### src/rtl/seq_divider.sv
// Multi-cycle restoring divider: one quotient bit per cycle, signed/unsigned,
// constant latency of WIDTH+2 edges from acceptance to the DONE cycle.
module seq_divider #(
   parameter int unsigned WIDTH = 32
) (
   input  logic             clk,
   input  logic             reset_n,
   input  logic             start,
   input  logic             sign,
   input  logic [WIDTH-1:0] dividend,
   input  logic [WIDTH-1:0] divisor,
   output logic             busy,
   output logic             done,
   output logic [WIDTH-1:0] quotient,
   output logic [WIDTH-1:0] remainder,
   output logic             div0
);

   localparam int unsigned CNT_W = $clog2(WIDTH);

   typedef enum logic [2:0] {
      S_IDLE,
      S_PREP,
      S_RUN,
      S_FIX,
      S_DONE
   } state_t;

   state_t             r_state;
   logic               r_sign;
   logic [WIDTH-1:0]   r_dvd_in;
   logic [WIDTH-1:0]   r_dvs;
   logic [WIDTH-1:0]   r_dvd_sr;
   logic [WIDTH:0]     r_rem;
   logic [CNT_W-1:0]   r_cnt;
   logic               r_neg_q;
   logic               r_neg_r;
   logic               r_zero;
   logic               r_busy;
   logic               r_done;
   logic [WIDTH-1:0]   r_quot;
   logic [WIDTH-1:0]   r_remd;
   logic               r_div0;

   logic [WIDTH-1:0]   w_dvd_abs;
   logic [WIDTH-1:0]   w_dvs_abs;
   logic [WIDTH:0]     w_shift;
   logic [WIDTH:0]     w_diff;
   logic               w_cout;
   logic               w_nb;
   logic [WIDTH-1:0]   w_q_fix;
   logic [WIDTH-1:0]   w_r_fix;

   assign w_dvd_abs = (r_sign && r_dvd_in[WIDTH-1]) ? (~r_dvd_in + WIDTH'(1)) : r_dvd_in;
   assign w_dvs_abs = (r_sign && r_dvs[WIDTH-1])    ? (~r_dvs + WIDTH'(1))    : r_dvs;

   // Trial subtract as add of inverted divisor with carry-in 1; carry-out 1 = no borrow
   assign w_shift = {r_rem[WIDTH-1:0], r_dvd_sr[WIDTH-1]};
   assign {w_cout, w_diff} = {1'b0, w_shift} + {1'b0, ~{1'b0, r_dvs}} + (WIDTH+2)'(1);
   // Partial remainder stays below the divisor, so its top bit only ever adds safety here
   assign w_nb = w_cout | r_rem[WIDTH];

   assign w_q_fix = r_neg_q ? (~r_dvd_sr + WIDTH'(1)) : r_dvd_sr;
   assign w_r_fix = r_neg_r ? (~r_rem[WIDTH-1:0] + WIDTH'(1)) : r_rem[WIDTH-1:0];

   always_ff @(posedge clk or negedge reset_n) begin
      if (!reset_n) begin
         r_state  <= S_IDLE;
         r_sign   <= 1'b0;
         r_dvd_in <= '0;
         r_dvs    <= '0;
         r_dvd_sr <= '0;
         r_rem    <= '0;
         r_cnt    <= '0;
         r_neg_q  <= 1'b0;
         r_neg_r  <= 1'b0;
         r_zero   <= 1'b0;
         r_busy   <= 1'b0;
         r_done   <= 1'b0;
         r_quot   <= '0;
         r_remd   <= '0;
         r_div0   <= 1'b0;
      end else begin
         case (r_state)
            S_IDLE: begin
               if (start) begin
                  r_sign   <= sign;
                  r_dvd_in <= dividend;
                  r_dvs    <= divisor;
                  r_busy   <= 1'b1;
                  r_state  <= S_PREP;
               end
            end
            S_PREP: begin
               r_dvs    <= w_dvs_abs;
               r_dvd_sr <= w_dvd_abs;
               r_neg_q  <= r_sign & (r_dvd_in[WIDTH-1] ^ r_dvs[WIDTH-1]);
               r_neg_r  <= r_sign & r_dvd_in[WIDTH-1];
               r_zero   <= (r_dvs == '0);
               r_rem    <= '0;
               r_cnt    <= '0;
               r_state  <= S_RUN;
            end
            S_RUN: begin
               r_rem    <= w_nb ? w_diff : w_shift;
               r_dvd_sr <= {r_dvd_sr[WIDTH-2:0], w_nb};
               if (r_cnt == CNT_W'(WIDTH-1)) begin
                  r_state <= S_FIX;
               end else begin
                  r_cnt <= r_cnt + CNT_W'(1);
               end
            end
            S_FIX: begin
               r_quot  <= r_zero ? '1 : w_q_fix;
               r_remd  <= r_zero ? r_dvd_in : w_r_fix;
               r_div0  <= r_zero;
               r_done  <= 1'b1;
               r_state <= S_DONE;
            end
            S_DONE: begin
               r_done  <= 1'b0;
               r_busy  <= 1'b0;
               r_state <= S_IDLE;
            end
            default: begin
               r_state <= S_IDLE;
            end
         endcase
      end
   end

   assign busy      = r_busy;
   assign done      = r_done;
   assign quotient  = r_quot;
   assign remainder = r_remd;
   assign div0      = r_div0;

endmodule

### config.mk
export PLATFORM = ihp-sg13g2
export DESIGN_NAME = seq_divider
export DESIGN_NICKNAME = d
export VERILOG_FILES = /design/src/rtl/seq_divider.sv
export SDC_FILE = /design/constraint.sdc
export NUM_CORES = 1
export LEC_CHECK = 0
export BUFFER_PORTS_ARGS = -buffer_cell sg13g2_buf_2
export CAP_MARGIN = 20
export CORE_AREA = 18 18 255 258
export DETAILED_ROUTE_END_ITERATION = 10
export DIE_AREA = 0 0 273 276
export PLACE_DENSITY = 0.75
export SLEW_MARGIN = 20
export SYNTH_ARGS = -nofsm -noshare
export SYNTH_HDL_FRONTEND = slang
export SYNTH_SLANG_ARGS = --single-unit
export TNS_END_PERCENT = 30
### constraint.sdc
create_clock -name clk -period 2 [get_ports clk]
set_input_delay 0.1 -clock clk [delete_from_list [all_inputs] [get_ports clk]]
set_output_delay 0.1 -clock clk [all_outputs]
set_load 0.1 [all_outputs]
# Word level (Yosys, flattened, before mapping)
# Cells that the tools add are included.
# totals
regBits,208
inputBits,68
elab_cells,72
# classes
n_addsub,7
eq_ne,9
mux,19
n_bitwise,9
reduce_logical,13
# ops
cell,count
two-way mux 32 bit,7
adder 32 x 1 -> 32 bit (second input constant),4
NOT 32 bit,4
case mux 32 bit (2 select lines),2
case mux 33 bit (2 select lines),1
adder 33 x 33 -> 34 bit,1
adder 34 x 1 -> 34 bit (second input constant),1
two-way mux 33 bit,1
NOT 32 -> 33 bit,1
logical NOT 32 bit,1
case mux 3 bit (4 select lines),1
case mux 5 bit (2 select lines),1
inequality test 2 bit (second input constant),4
AND reduction 2 bit,4
nonzero test 2 bit,4
equality test 3 x 2 -> 1 bit (second input constant),2
two-way mux 3 bit,2
adder 5 x 1 -> 5 bit (second input constant),1
equality test 5 bit (second input constant),1
two-way mux 5 bit,1
case mux 1 bit (2 select lines),2
equality test 3 x 1 -> 1 bit (second input constant),1
equality test 3 bit (second input constant),1
logical NOT 3 bit,1
other kinds (6),8

# Depth between registers and ports, before layout
# Gate-level depths: netlist of run 1.
# logic_depth
ltp_word,6
depth_mapped,18
mapped_depth_nobuf,13

# Least setup slack after synthesis of run 1
# Ideal clock, no wire load.
# synth_timing
path_type,register -> register
startpoint,reg r_dvs[10]
endpoint,reg r_rem[29]
setup_time_ns,0.126
arrival_time_ns,2.098
t_required_ns,1.874
path_slack_ns,-0.224
path_stages_with_launch,17
n_path_buf,3
cell_sequence,dfrbpq_1 buf_1 nor2b_1 or4_1 or4_1 a21oi_1 nor3_2 o21ai_1 buf_2 a221oi_1 buf_2 nor4_1 or4_1 nor4_1 nor4_1 xor2_1 o21ai_1
# synth_between
elab_chain_cells,6
# synth_rtl
element,line_no,source
start: declaration,32,logic [WIDTH-1:0] r_dvs;
start signal: assignment,89,r_dvs <= divisor;
start signal: assignment,95,r_dvs <= w_dvs_abs;
NOT 32 -> 33 bit *,59,"assign {w_cout, w_diff} = {1'b0, w_shift} + {1'b0, ~{1'b0, r_dvs}} + (WIDTH+2)'(1);"
adder 33 x 33 -> 34 bit *,59,
adder 34 x 1 -> 34 bit *,59,
bitwise OR 1 bit,61,assign w_nb = w_cout | r_rem[WIDTH];
two-way mux 33 bit *,105,r_rem <= w_nb ? w_diff : w_shift;
case mux 33 bit (2 select lines) *,84,case (r_state)
end signal: assignment,105,
end: declaration,34,logic [WIDTH:0] r_rem;
# Every way passes the cells marked *; elsewhere a longest branch is shown, timed or not.
# A chain may end at the register's enable or synchronous reset.

# Worst setup path in the final report of run 1
# layout_timing
startpoint,reg r_dvs[8]
endpoint,reg r_rem[29]
# Same word-level chain as after synthesis.

==> results of run 1 <==
==> cell type report <==
cell class | instances | area, um2 | share of cell area
clock buffers | 33 | 1390 | 0.0476
inverters | 110 | 606 | 0.0208
multi-input cells | 1124 | 11900 | 0.408
flip-flops and latches | 208 | 10200 | 0.350
repair buffers | 570 | 5060 | 0.174
==> timing repair <==
action | 4_1_cts | 5_1_grt
hold buffers | 40 | 1
gates resized for setup | 23 | 52
setup buffers | 30 | 13
hold endpoints to repair | 40 | 1
endpoints found under the setup margin | 57 | 69
gates cloned | 0 | 0
pin swaps | 23 | 55
==> routing by layer <==
metal / vias up / part of all wire / GRT usage
Metal1: 6485 / - / -
Metal2: 5860 / 0.50 / 0.217
Metal3: 470 / 0.43 / 0.142
Metal4: 2 / 0.061 / 0.00470
Metal5: - / 0.000055 / 0
==> layout by cell type, fill, tap and decap left out, types with 11 or more instances in the layout <==
cell type / netlist / routed
nor4_2: 8 / 17
buf_2: 24 / 169
nand2b_1: 39 / 39
o21ai_1: 198 / 198
buf_1: 108 / 344
or2_1: 14 / 14
xnor2_1: 91 / 91
nor3_1: 48 / 35
dlygate4sd3_1: 0 / 41
nand2_1: 137 / 137
a22oi_1: 111 / 111
dfrbpq_1: 208 / 202
buf_16: 0 / 31
inv_1: 107 / 106
nor2_2: 2 / 24
a221oi_1: 14 / 14
nor3_2: 2 / 15
xor2_1: 67 / 67
mux2_1: 38 / 38
a21oi_1: 76 / 72
nor2b_1: 22 / 18
nor2_1: 123 / 101
and2_1: 11 / 11
nand3_1: 44 / 44
nand4_1: 15 / 15
==> worst max-delay path by stage <==
stage | from | to | cells past startpoint
floorplan | r_dvd_in[1] | r_dvd_sr[30] | 16
global placement | r_dvs[0] | r_rem[29] | 15
detailed placement | r_dvs[1] | r_rem[28] | 15
CTS | r_dvs[0] | r_rem[29] | 15
global route | r_dvs[1] | r_rem[29] | 15
finish | r_dvs[8] | r_rem[29] | 16
==> worst reg2reg max path: stages, from the launching register on <==
cell and delay (ns):
dfrbpq_2 0.19, nor2b_2 0.13, buf_2 0.11, a21oi_2 0.04, o21ai_1 0.12, a221oi_1 0.12, nor3_2 0.15, o21ai_1 0.08
buf_2 0.11, a221oi_1 0.17, buf_2 0.16, nor4_2 0.05, or4_1 0.30, nor4_2 0.16, nor4_2 0.09, xor2_1 0.10
o21ai_1 0.09
==> sequential cells by signal, summed over array words and instances, names as in the netlist, 3 cells and up <==
name       cells
quotient      32
r_dvd_sr      32
r_dvs         32
remainder     32
r_rem         33
r_state        3
r_dvd_in      32
r_cnt          5
==> report_power, final <==
group	switching [W]	internal [W]
registers	0.000953	0.00794
clock network	0.00122	0.00220
logic	0.00604	0.00319
==> cells by family after synthesis <==
| logic type | Yosys count | synth area share |
|---|---|---|
| buf+inv | 270 | 0.0888 |
| xor+xnor | 158 | 0.0960 |
| simple gates | 518 | 0.191 |
| mux | 38 | 0.0289 |
| flops | 208 | 0.427 |
| compound gates | 410 | 0.169 |
==> through the flow <==
| step | utilization | setup WS, ns | hold WS [ns] | setup TNS (ns) | power [W] |
|---|---|---|---|---|---|
| 6_report | 0.517 | -0.295 | 0.0177 | -3.72 | 0.0216 |
| 4_1_cts | 0.510 | -0.247 | 0.00391 | -5.21 | 0.0214 |
| 2_1_floorplan | - | -0.129 | 0.197 | -1.04 | 0.0156 |
| 3_5_place_dp | 0.468 | -0.255 | 0.276 | -6.52 | 0.0178 |
| 3_3_place_gp | 0.468 | -0.162 | 0.275 | -3.71 | 0.0176 |
| 5_1_grt | 0.517 | -0.431 | 0.000688 | -11.68 | 0.0226 |
==> key figures, run 1 <==
Run
  – MaxCap Viol Count: 0

Timing
  – Final setup fails: 43
  – Fin. Hold Viols: 0
  – Final Worst Setup Slack: -0.295 ns
  – Max-slew violation count: 0
  – Rel. slew slack: 0.816
  – Clk_skew: between 0.01 and 0.015 ns
  – Max-fanout violation count: 0
  – Minimum clock period: roughly 2.3 ns
  – RSZ-0062 raised after global routing: true
  – Measured slew at the worst slew-check pin: around 0.46 ns
  – Max Freq: 436 MHz
  – Fin crit share: 1.15

Pwr
  – Lkg Pwr: 1890 nW
  – PwrDens: approximately 740 nW/um2
  – Max IR drop VDD: around 18 mV

CTS
  – Reg clk slew, reported paths: 0.03 ns
  – H-tree level count: 2
  – Worst-Skew Late Latency: 0.31 ns
  – Root Driver: buf_8
  – CTS tree: built
  – Clock Sinks: approximately 210
  – Max clock buf depth: 3
  – Num CTS Buffers: 31

Logic synthesis
  – Yosys top cell by area: dfrbpq_1
  – Synth warn: 1
  – Net count after synthesis: around 1700
  – Synth Register Bits: ~210
  – Register area share after synthesis: 0.427
  – Most used flip-flop cell after synthesis: dfrbpq_1
  – Average size of a mapped cell: roughly 15 um2
  – Gate Count Post-Synth: between 1500 and 2000
  – Synth area leaders: dfrbpq_1 43%, o21ai_1 7.5%, xnor2_1 5.5%, a22oi_1 5.0%, nand2_1 4.2%
  – Mapped Area: around 24000 um2
  – Most instantiated cells after synthesis: 208 x dfrbpq_1, 198 x o21ai_1, 137 x nand2_1
  – Netlist cell types: 39
  – Top-count cell post-synth: dfrbpq_1
  – Area share of the largest cell type after synthesis: 0.427

Floorplanning
  – Die width: 273 um
  – DIE HEIGHT: between 200 and 300 um
  – Cell Rows: 63
  – Die ar.: around 75000 um2
  – Core area: 56400 um2
  – Starting Density: 0.424
  – # IOs: approximately 140
  – Tap Cells: 0

Critical path
  – WP buf/inv: 3
  – Reg2reg path depth: 16
  – Setup CP Type: reg -> reg
  – CP Capture Type: register
  – Reg-to-Reg Start: r_dvs[8]
  – Worst EP required: around 2.2 ns
  – Reg2Reg Capture Point: r_rem[29]
  – Crit-path cells: nor2b_2 -> buf_2 -> a21oi_2 -> o21ai_1 -> a221oi_1 -> nor3_2 -> o21ai_1 -> buf_2 -> a221oi_1 -> buf_2 -> nor4_2 -> or4_1 -> nor4_2 -> nor4_2 -> xor2_1 -> o21ai_1
  – Crit-path max FO: 5
  – Crit path DAT: between 2 and 2.5 ns
  – Slowest cell on the critical path: or4_1
  – Critical path's top delay family: simple AND/OR/NAND/NOR gates
  – Crit path launch type: register
  – R2R Setup Slk: -0.29 ns
  – CP peak stage delay: about 0.30 ns

Placed design
  – Routability Congestion: 0.482
  – Port Buf Inserts: ~130
  – Cells after DPL: 1931
  – Detail Placement HPWL: 41.7 mm
  – Area after DPL: 26400 um2

GRT
  – GR Util All Layers: 0.0891
  – Vias in the first global route: about 12000
  – Largest net degree at the start of global routing: 9
  – First-pass GRT wire length: ~81 mm
  – Grt total ovfl: 0
  – Antenna violations before repair: 0

Status
  – Failing checks: negative setup slack
  – Status: finished, violations left

Routing
  – DR WL Metal4: approximately 3.3 mm
  – Vias: roughly 13000
  – DR pass1 iterations: 4
  – Wire length on Metal3: between 20 and 25 mm
  – DRT iter0 DRCs: about 660
  – Vias/cell: 6.27
  – WL per Instance: about 27 um
  – Post-route DRC: 0
  – Final ANT Viol Nets: 0
  – WL Metal2: 27.3 mm
  – Total Wirelength: between 50 and 60 mm

Worst hold path
  – Hold Path Class: in -> reg
  – Hold Path Depth: 2
  – Worst Min Path Start: dividend[18]
  – Hold Path Sink: r_dvd_in[18]

Cells and area
  – # nets final: 2113
  – Layout cell share with drive strength beyond 1: 0.147
  – Layout fillers: approximately 3200
  – Cell area after layout: between 20000 and 30000 um2
  – Non-Filler Instances: roughly 2000
  – Antenna diodes: 0
  – Area Overhead vs Synth: 22.0%
Power figures use the tool's default switching activity.
==> inputs of run 2 (changes only) <==
--- a/config.mk
+++ b/config.mk
@@ -5,11 +5,13 @@
 export SDC_FILE = /design/constraint.sdc
 export NUM_CORES = 1
 export LEC_CHECK = 0
+export ABC_AREA = 1
 export BUFFER_PORTS_ARGS = -buffer_cell sg13g2_buf_2
 export CAP_MARGIN = 20
-export CORE_AREA = 18 18 255 258
+export CORE_AREA = 18 18 247 250
 export DETAILED_ROUTE_END_ITERATION = 10
-export DIE_AREA = 0 0 273 276
+export DIE_AREA = 0 0 265 268
+export MAX_ROUTING_LAYER = Metal4
 export PLACE_DENSITY = 0.75
 export SLEW_MARGIN = 20
 export SYNTH_ARGS = -nofsm -noshare
==> key figures, run 2 <==
Cells and area
  – Antenna diodes: 0 (unchanged)
  – Area Overhead vs Synth: 36.8%
  – Most common cell after layout, fill and taps aside: buf_1
  – # nets final: 2383 (+13%)
  – Layout fillers: 2642 (-17%)
  – Layout Utilization: 0.580 (+0.0630)
  – Layout cell share with drive strength beyond 1: 0.187 (+0.0399)
  – Most frequent cells in the layout: 600 x buf_1, 203 x dfrbpq_1, 162 x inv_1, 162 x o21ai_1, 161 x buf_2
  – Max reg flops: 33 (unchanged)
  – Cell area after layout: 30600 um2 (+4.9%)
  – Top reg by flops: r_rem

Critical path
  – R2R Setup Slk: -1.17 ns (-0.87 ns)
  – Setup CP Type: reg -> reg
  – Reg2reg path depth: 40 (+24)
  – Reg-to-Reg Start: r_rem[0]
  – WP buf/inv: 6 (+3)
  – Crit path launch type: register
  – Worst EP required: 2.15 ns (-0.03 ns)
  – CP peak stage delay: 0.20 ns (-0.10 ns)
  – Crit path DAT: 3.31 ns (+0.84 ns)
  – Slowest cell on the critical path: dfrbpq_2
  – CP Capture Type: register
  – Reg2Reg Capture Point: r_rem[10]
  – Crit-path max FO: 6 (+1)
  – Critical path's top delay family: simple AND/OR/NAND/NOR gates
  – CP most frequent cell: nand2_2

Floorplanning
  – Die ar.: 71000 um2 (-5.7%)
  – Cell Rows: 61 (-3.2%)
  – Starting Density: 0.424 (about the same)
  – DIE HEIGHT: 268 um (-2.9%)
  – Die width: 265 um (-2.9%)
  – Core area: 52700 um2 (-6.5%)
  – # IOs: 135 (unchanged)
  – Tap Cells: 0 (unchanged)

Logic synthesis
  – Area share of the largest cell type after synthesis: 0.456 (+0.0297)
  – Synth warn: 1 (unchanged)
  – Yosys top cell by area: dfrbpq_1
  – Synth Register Bits: 208 (unchanged)
  – Netlist cell types: 33 (-15%)
  – Most instantiated cells after synthesis: 231 x nand2_1, 208 x dfrbpq_1, 167 x inv_1
  – Mapped Area: 22300 um2 (-6.5%)
  – Register area share after synthesis: 0.456 (+0.0297)
  – Most used flip-flop cell after synthesis: dfrbpq_1
  – Average size of a mapped cell: 14.5 um2 (-2.9%)
  – Top-count cell post-synth: nand2_1
  – Synth area leaders: dfrbpq_1 46%, xnor2_1 7.8%, nand2_1 7.5%, o21ai_1 6.6%, a22oi_1 5.2%
  – Gate Count Post-Synth: 1543 (-3.7%)
  – Net count after synthesis: 1611 (-3.5%)

Routing
  – DRT iter0 DRCs: 1018 (+54%)
  – WL per Instance: 26.8 um (+0.82%)
  – DR WL Metal4: 7.29 mm (+120%)
  – Wire length on Metal3: 24.2 mm (+2.3%)
  – Final ANT Viol Nets: 0 (unchanged)
  – Post-route DRC: 0 (unchanged)
  – Vias/cell: 6.10 (-2.7%)
  – Vias: 14100 (+10%)
  – WL Metal2: 30.5 mm (+12%)
  – Total Wirelength: 62.0 mm (+14%)
  – DR pass1 iterations: 4 (unchanged)

CTS
  – H-tree level count: 2 (unchanged)
  – Worst-Skew Late Latency: 0.31 ns (about the same)
  – Clock Sinks: 208 (unchanged)
  – Root Driver: buf_8
  – Num CTS Buffers: 31 (unchanged)
  – Max clock buf depth: 3 (unchanged)
  – Reg clk slew, reported paths: 0.03 ns (about the same)
  – CTS tree: built

Pwr
  – Sequential power share: 0.395 (-0.018)
  – PwrDens: 730 nW/um2 (-1.3%)
  – Sw frac: 0.391 (+0.00985)
  – P_int: 0.0136 W (+1.9%)
  – Net Sw Power: 0.00872 W (+6.2%)
  – Power share of the clock group: 0.154 (-0.005)
  – Lkg Pwr: 1640 nW (-13%)
  – Max IR drop VDD: 24.5 mV (+39%)
  – Comb pwr share: 0.451 (+0.023)

Status
  – Failing checks: negative setup slack
  – Status: finished, violations left

Worst hold path
  – Hold Path Sink: r_dvs[8]
  – Worst Min Path Start: divisor[8]
  – Hold Path Class: in -> reg
  – Hold Path Depth: 3 (+1)

Placed design
  – Detail Placement HPWL: 39.1 mm (-6.2%)
  – Area after DPL: 25700 um2 (-2.7%)
  – Routability Congestion: 0.678 (+41%)
  – Port Buf Inserts: 134 (unchanged)

GRT
  – Antenna violations before repair: 0 (unchanged)
  – Vias in the first global route: 13600 (+12%)
  – First-pass GRT wire length: 92.7 mm (+14%)
  – Grt total ovfl: 0 (unchanged)
  – GR Util All Layers: 0.150 (+0.0613)
  – Largest net degree at the start of global routing: 9 (unchanged)

Timing
  – Final setup fails: 86 (+100%)
  – Final Worst Setup Slack: -1.17 ns (-0.871 ns)
  – Rel. slew slack: 0.804 (-0.0121)
  – Fin. Hold Viols: 0 (unchanged)
  – Fin crit share: 1.58 (+0.435)
  – Setup TNS: -58.92 ns (-55.20 ns)
  – Minimum clock period: 3.17 ns (+0.871 ns)
  – Max Freq: 316 MHz (-28%)
  – Clk_skew: 0.0123 ns (+0.0000425 ns)
  – Measured slew at the worst slew-check pin: 0.492 ns (+0.0304 ns)
  – RSZ-0062 raised after global routing: true
  – Max-slew violation count: 0 (unchanged)
  – Max-fanout violation count: 0 (unchanged)

Run
  – MaxCap Viol Count: 0 (unchanged)
[run 2: cell count changes after synthesis, sizes merged, moves of 36 or more]
cell   previous run  this run
nand2           138       243
buf             160        79
inv             110       188
xor2             67        18
a21oi            78       122
nor2            125       163
nor3             50        14
o21ai           198       162
[run 2: per-layer routing]
metal | part of all wire | global-route usage | up-vias
Metal3 | 0.39 | 0.153 | 976
Metal2 | 0.49 | 0.277 | 6357
Metal1 | - | - | 6787
Metal4 | 0.12 | 0.0210 | 0
Metal5 | 0 | - | -
[run 2: power by group through the flow]
stage	Sequential [W]	Clock, W	Combinational [W]
after floorplan	0.0103	0	0.00458
after global placement	0.00875	0	0.00861
after detailed placement	0.00880	0	0.00883
after CTS	0.00878	0.00341	0.00946
after global routing	0.00894	0.00357	0.0109
final	0.00881	0.00343	0.0101
[run 2: final cells by class]
cell class,instances,area (um2),area share
Clock buffer,33,1390,0.0454
Timing Repair Buffer,818,7030,0.230
Inverter,188,1100,0.0360
Sequential cell,208,10200,0.334
Multi-Input combinational cell,1068,10900,0.355
[run 2: worst min-delay path, cell delays in order]
cell and delay (ns):
buf_2 0.06, a21oi_1 0.07, a22oi_1 0.06
[run 2: worst max path at each step]
stage                           start      endpoint  slack [ns]  depth (start not counted)
after floorplan              r_dvs[0]     r_dvs[30]       -0.74                         40
after global placement    r_dvd_in[0]  r_dvd_sr[31]       -0.71                         24
after detailed placement     r_dvs[1]      r_rem[1]       -0.78                         36
after CTS                    r_dvs[1]     r_dvs[30]       -0.71                         40
after global routing         r_rem[0]     r_rem[10]       -1.39                         40
final                        r_rem[0]     r_rem[10]       -1.17                         40
[run 2: cell families after synthesis]
kind of cell    count (synthesis)  synth area share
mux                            10           0.00812
flops                         208             0.456
compound gates                415             0.181
xor+xnor                      138            0.0897
buf+inv                       267            0.0838
simple gates                  505             0.181
[run 2: repair_timing]
item | in CTS | in global routing
pin swaps | 31 | 16
setup buffers | 292 | 24
setup endpoints to repair | 89 | 98
hold endpoints to repair | 37 | 0
gates resized for setup | 113 | 76
hold buffers | 37 | 0
gates cloned | 0 | 0
[run 2: stage by stage]
stage / std cells / hold WS, ns / total power, W / setup WS, ns
detailed placement: 1980 / 0.284 / 0.0176 / -0.783
global route: 2315 / 0.000851 / 0.0234 / -1.39
CTS: 2330 / 0.000886 / 0.0217 / -0.713
floorplan: 1543 / 0.197 / 0.0149 / -0.742
finish: 2315 / 0.0176 / 0.0223 / -1.17
global placement: 1980 / 0.282 / 0.0174 / -0.706
==> inputs of run 3 (changes only) <==
--- a/config.mk
+++ b/config.mk
@@ -12,7 +12,8 @@
 export DETAILED_ROUTE_END_ITERATION = 10
 export DIE_AREA = 0 0 265 268
 export MAX_ROUTING_LAYER = Metal4
-export PLACE_DENSITY = 0.75
+export PLACE_DENSITY = 0.73
+export SETUP_SLACK_MARGIN = 0.05
 export SLEW_MARGIN = 20
 export SYNTH_ARGS = -nofsm -noshare
 export SYNTH_HDL_FRONTEND = slang
==> constraint.sdc (replaced) <==
create_clock -name clk -period 3 [get_ports clk]
set_input_delay 0.15 -clock clk [delete_from_list [all_inputs] [get_ports clk]]
set_output_delay 0.15 -clock clk [all_outputs]
set_load 0.1 [all_outputs]
==> key figures, run 3 (synthesized netlist as in run 2, its figures left out) <==
Status
  – Status: complete, no violations

Routing
  – Wire length on Metal3: 20.2 mm (-16%)
  – Vias/cell: 6.01 (-1.5%)
  – Final ANT Viol Nets: 0 (unchanged)
  – Vias: 11200 (-21%)
  – WL per Instance: 24.7 um (-7.5%)
  – Total Wirelength: 46.0 mm (-26%)
  – Post-route DRC: 0 (unchanged)
  – DRT iter0 DRCs: 701 (-31%)
  – DR WL Metal4: 1.68 mm (-77%)
  – WL Metal2: 24.1 mm (-21%)
  – DR pass1 iterations: 4 (unchanged)

Timing
  – Fin. Hold Viols: 0 (unchanged)
  – Max-fanout violation count: 0 (unchanged)
  – Max Freq: 337 MHz (+6.8%)
  – Final Worst Setup Slack: 0.0353 ns (+1.20 ns)
  – Setup TNS: 0 ns (+58.92 ns)
  – Fin crit share: 0.988 (-0.595)
  – Minimum clock period: 2.96 ns (-0.201 ns)
  – Rel. slew slack: 0.795 (-0.00891)
  – Measured slew at the worst slew-check pin: 0.514 ns (+0.0224 ns)
  – Final setup fails: 0 (-100%)
  – RSZ-0062 raised after global routing: true
  – Clk_skew: 0.0136 ns (+0.00129 ns)
  – Max-slew violation count: 0 (unchanged)

GRT
  – Grt total ovfl: 0 (unchanged)
  – Vias in the first global route: 10700 (-22%)
  – GR Util All Layers: 0.112 (-0.0385)
  – Antenna violations before repair: 0 (unchanged)
  – First-pass GRT wire length: 69.8 mm (-25%)
  – Largest net degree at the start of global routing: 9 (unchanged)

Pwr
  – Final total power: 0.0136 W (-39%)
  – PwrDens: 519 nW/um2 (-29%)
  – Lkg Pwr: 1810 nW (+11%)
  – Max IR drop VDD: 10.2 mV (-59%)

Critical path
  – CP peak stage delay: 0.18 ns (-0.02 ns)
  – Reg2Reg Capture Point: r_dvs[12]
  – Slowest cell on the critical path: dfrbpq_1
  – Crit path launch type: register
  – CP Capture Type: register
  – R2R Setup Slk: 0.04 ns (+1.20 ns)
  – Setup CP Type: reg -> reg
  – Critical path's top delay family: buffers and inverters
  – Reg-to-Reg Start: r_dvs[1]
  – WP buf/inv: 30 (+24)
  – Worst EP required: 3.19 ns (+1.04 ns)
  – Reg2reg path depth: 44 (+10%)
  – Crit path DAT: 3.16 ns (-0.15 ns)
  – CP most frequent cell: buf_1
  – Critical Path Stages: 44 (+10%)
  – Crit-path max FO: 3 (-3)

CTS
  – CTS tree: built
  – Root Driver: buf_8
  – Reg clk slew, reported paths: 0.03 ns (about the same)
  – Num CTS Buffers: 31 (unchanged)
  – H-tree level count: 2 (unchanged)
  – Max clock buf depth: 3 (unchanged)
  – Worst-Skew Late Latency: 0.31 ns (about the same)
  – Clock Sinks: 208 (unchanged)

Floorplanning
  – Tap Cells: 0 (unchanged)
  – Die ar.: 71000 um2 (unchanged)
  – Starting Density: 0.424 (unchanged)
  – DIE HEIGHT: 268 um (unchanged)
  – Core area: 52700 um2 (unchanged)
  – Die width: 265 um (unchanged)
  – # IOs: 135 (unchanged)
  – Cell Rows: 61 (unchanged)

Cells and area
  – Most common cell after layout, fill and taps aside: buf_1
  – # nets final: 1925 (-19%)
  – Antenna diodes: 0 (unchanged)
  – Max reg flops: 33 (unchanged)
  – Non-Filler Instances: 1857 (-20%)
  – Most frequent cells in the layout: 208 x buf_1, 205 x dfrbpq_1, 202 x nand2_1
  – Layout cell share with drive strength beyond 1: 0.158 (-0.0287)
  – Area Overhead vs Synth: 17.0%
  – Top reg by flops: r_rem

Placed design
  – Detail Placement HPWL: 36.2 mm (-7.5%)
  – Routability Congestion: 0.621 (-8.4%)
  – Worst slack, placed: -0.103 ns (+0.680 ns)
  – Port Buf Inserts: 134 (unchanged)
  – Cells after DPL: 1739 (-12%)

Worst hold path
  – Hold Path Depth: 3 (unchanged)
  – Hold Path Sink: r_dvd_in[5]
  – Hold Path Class: in -> reg
  – Worst Min Path Start: dividend[5]

Run
  – MaxCap Viol Count: 0 (unchanged)
## run 3: cell count changes in the layout (fill, tap and decap cells not counted), sizes merged
| cell | before | now |
|---|---|---|
| buf | 814 | 390 |
| dlygate4sd3 | 37 | 3 |
## run 3: worst max path at each step
stage,from,endpoint
2_1_floorplan,r_dvs[0],r_dvs[30]
6_report,r_dvs[1],r_dvs[12]
3_5_place_dp,r_rem[1],remainder[31]
5_1_grt,r_dvs[1],r_dvs[12]
3_3_place_gp,r_rem[1],remainder[31]
4_1_cts,r_rem[2],remainder[31]
## run 3: tightest hold or removal path, cell delays in order
cell and delay [ns]:
buf_2 0.05, nor2_1 0.03, a21oi_1 0.03
## run 3: routing by layer
layer | GRT usage | share of wire
Metal5 | - | 0
Metal4 | 0.00209 | 0.037
Metal3 | 0.130 | 0.44
Metal2 | 0.199 | 0.52
## run 3: where the power goes
| part | internal, W | switching, W | total, W |
|---|---|---|---|
| Clock | 0.00147 | 0.000787 | 0.00226 |
| Combinational | 0.00174 | 0.00366 | 0.00539 |
| Sequential | 0.00528 | 0.000646 | 0.00592 |
| Total | 0.00848 | 0.00509 | 0.0136 |
## run 3: area by class of cell
cell class	instances	area, um2
repair buffers	360	3030
multi-input cells	1068	10400
clock buffers	33	1390
flip-flops and latches	208	10200
fillers	3054	26500
inverters	188	1080
## run 3: metrics by stage
stage | hold slack (ns) | util | area [um2]
2_1_floorplan | 0.247 | - | 22300
6_report | 0.0317 | 0.496 | 26100
3_3_place_gp | 0.283 | 0.454 | 23900
3_5_place_dp | 0.283 | 0.454 | 23900
5_1_grt | 0.000989 | 0.496 | 26100
4_1_cts | 0.00544 | 0.481 | 25300
## run 3: what timing repair did
item                                   in CTS  in global routing
resized for setup                           8                 47
pin swaps                                   6                 30
hold buffers                                0                  3
setup buffers                               4                 78
setup endpoints to repair                  36                 59
endpoints found under the hold margin       0                  3
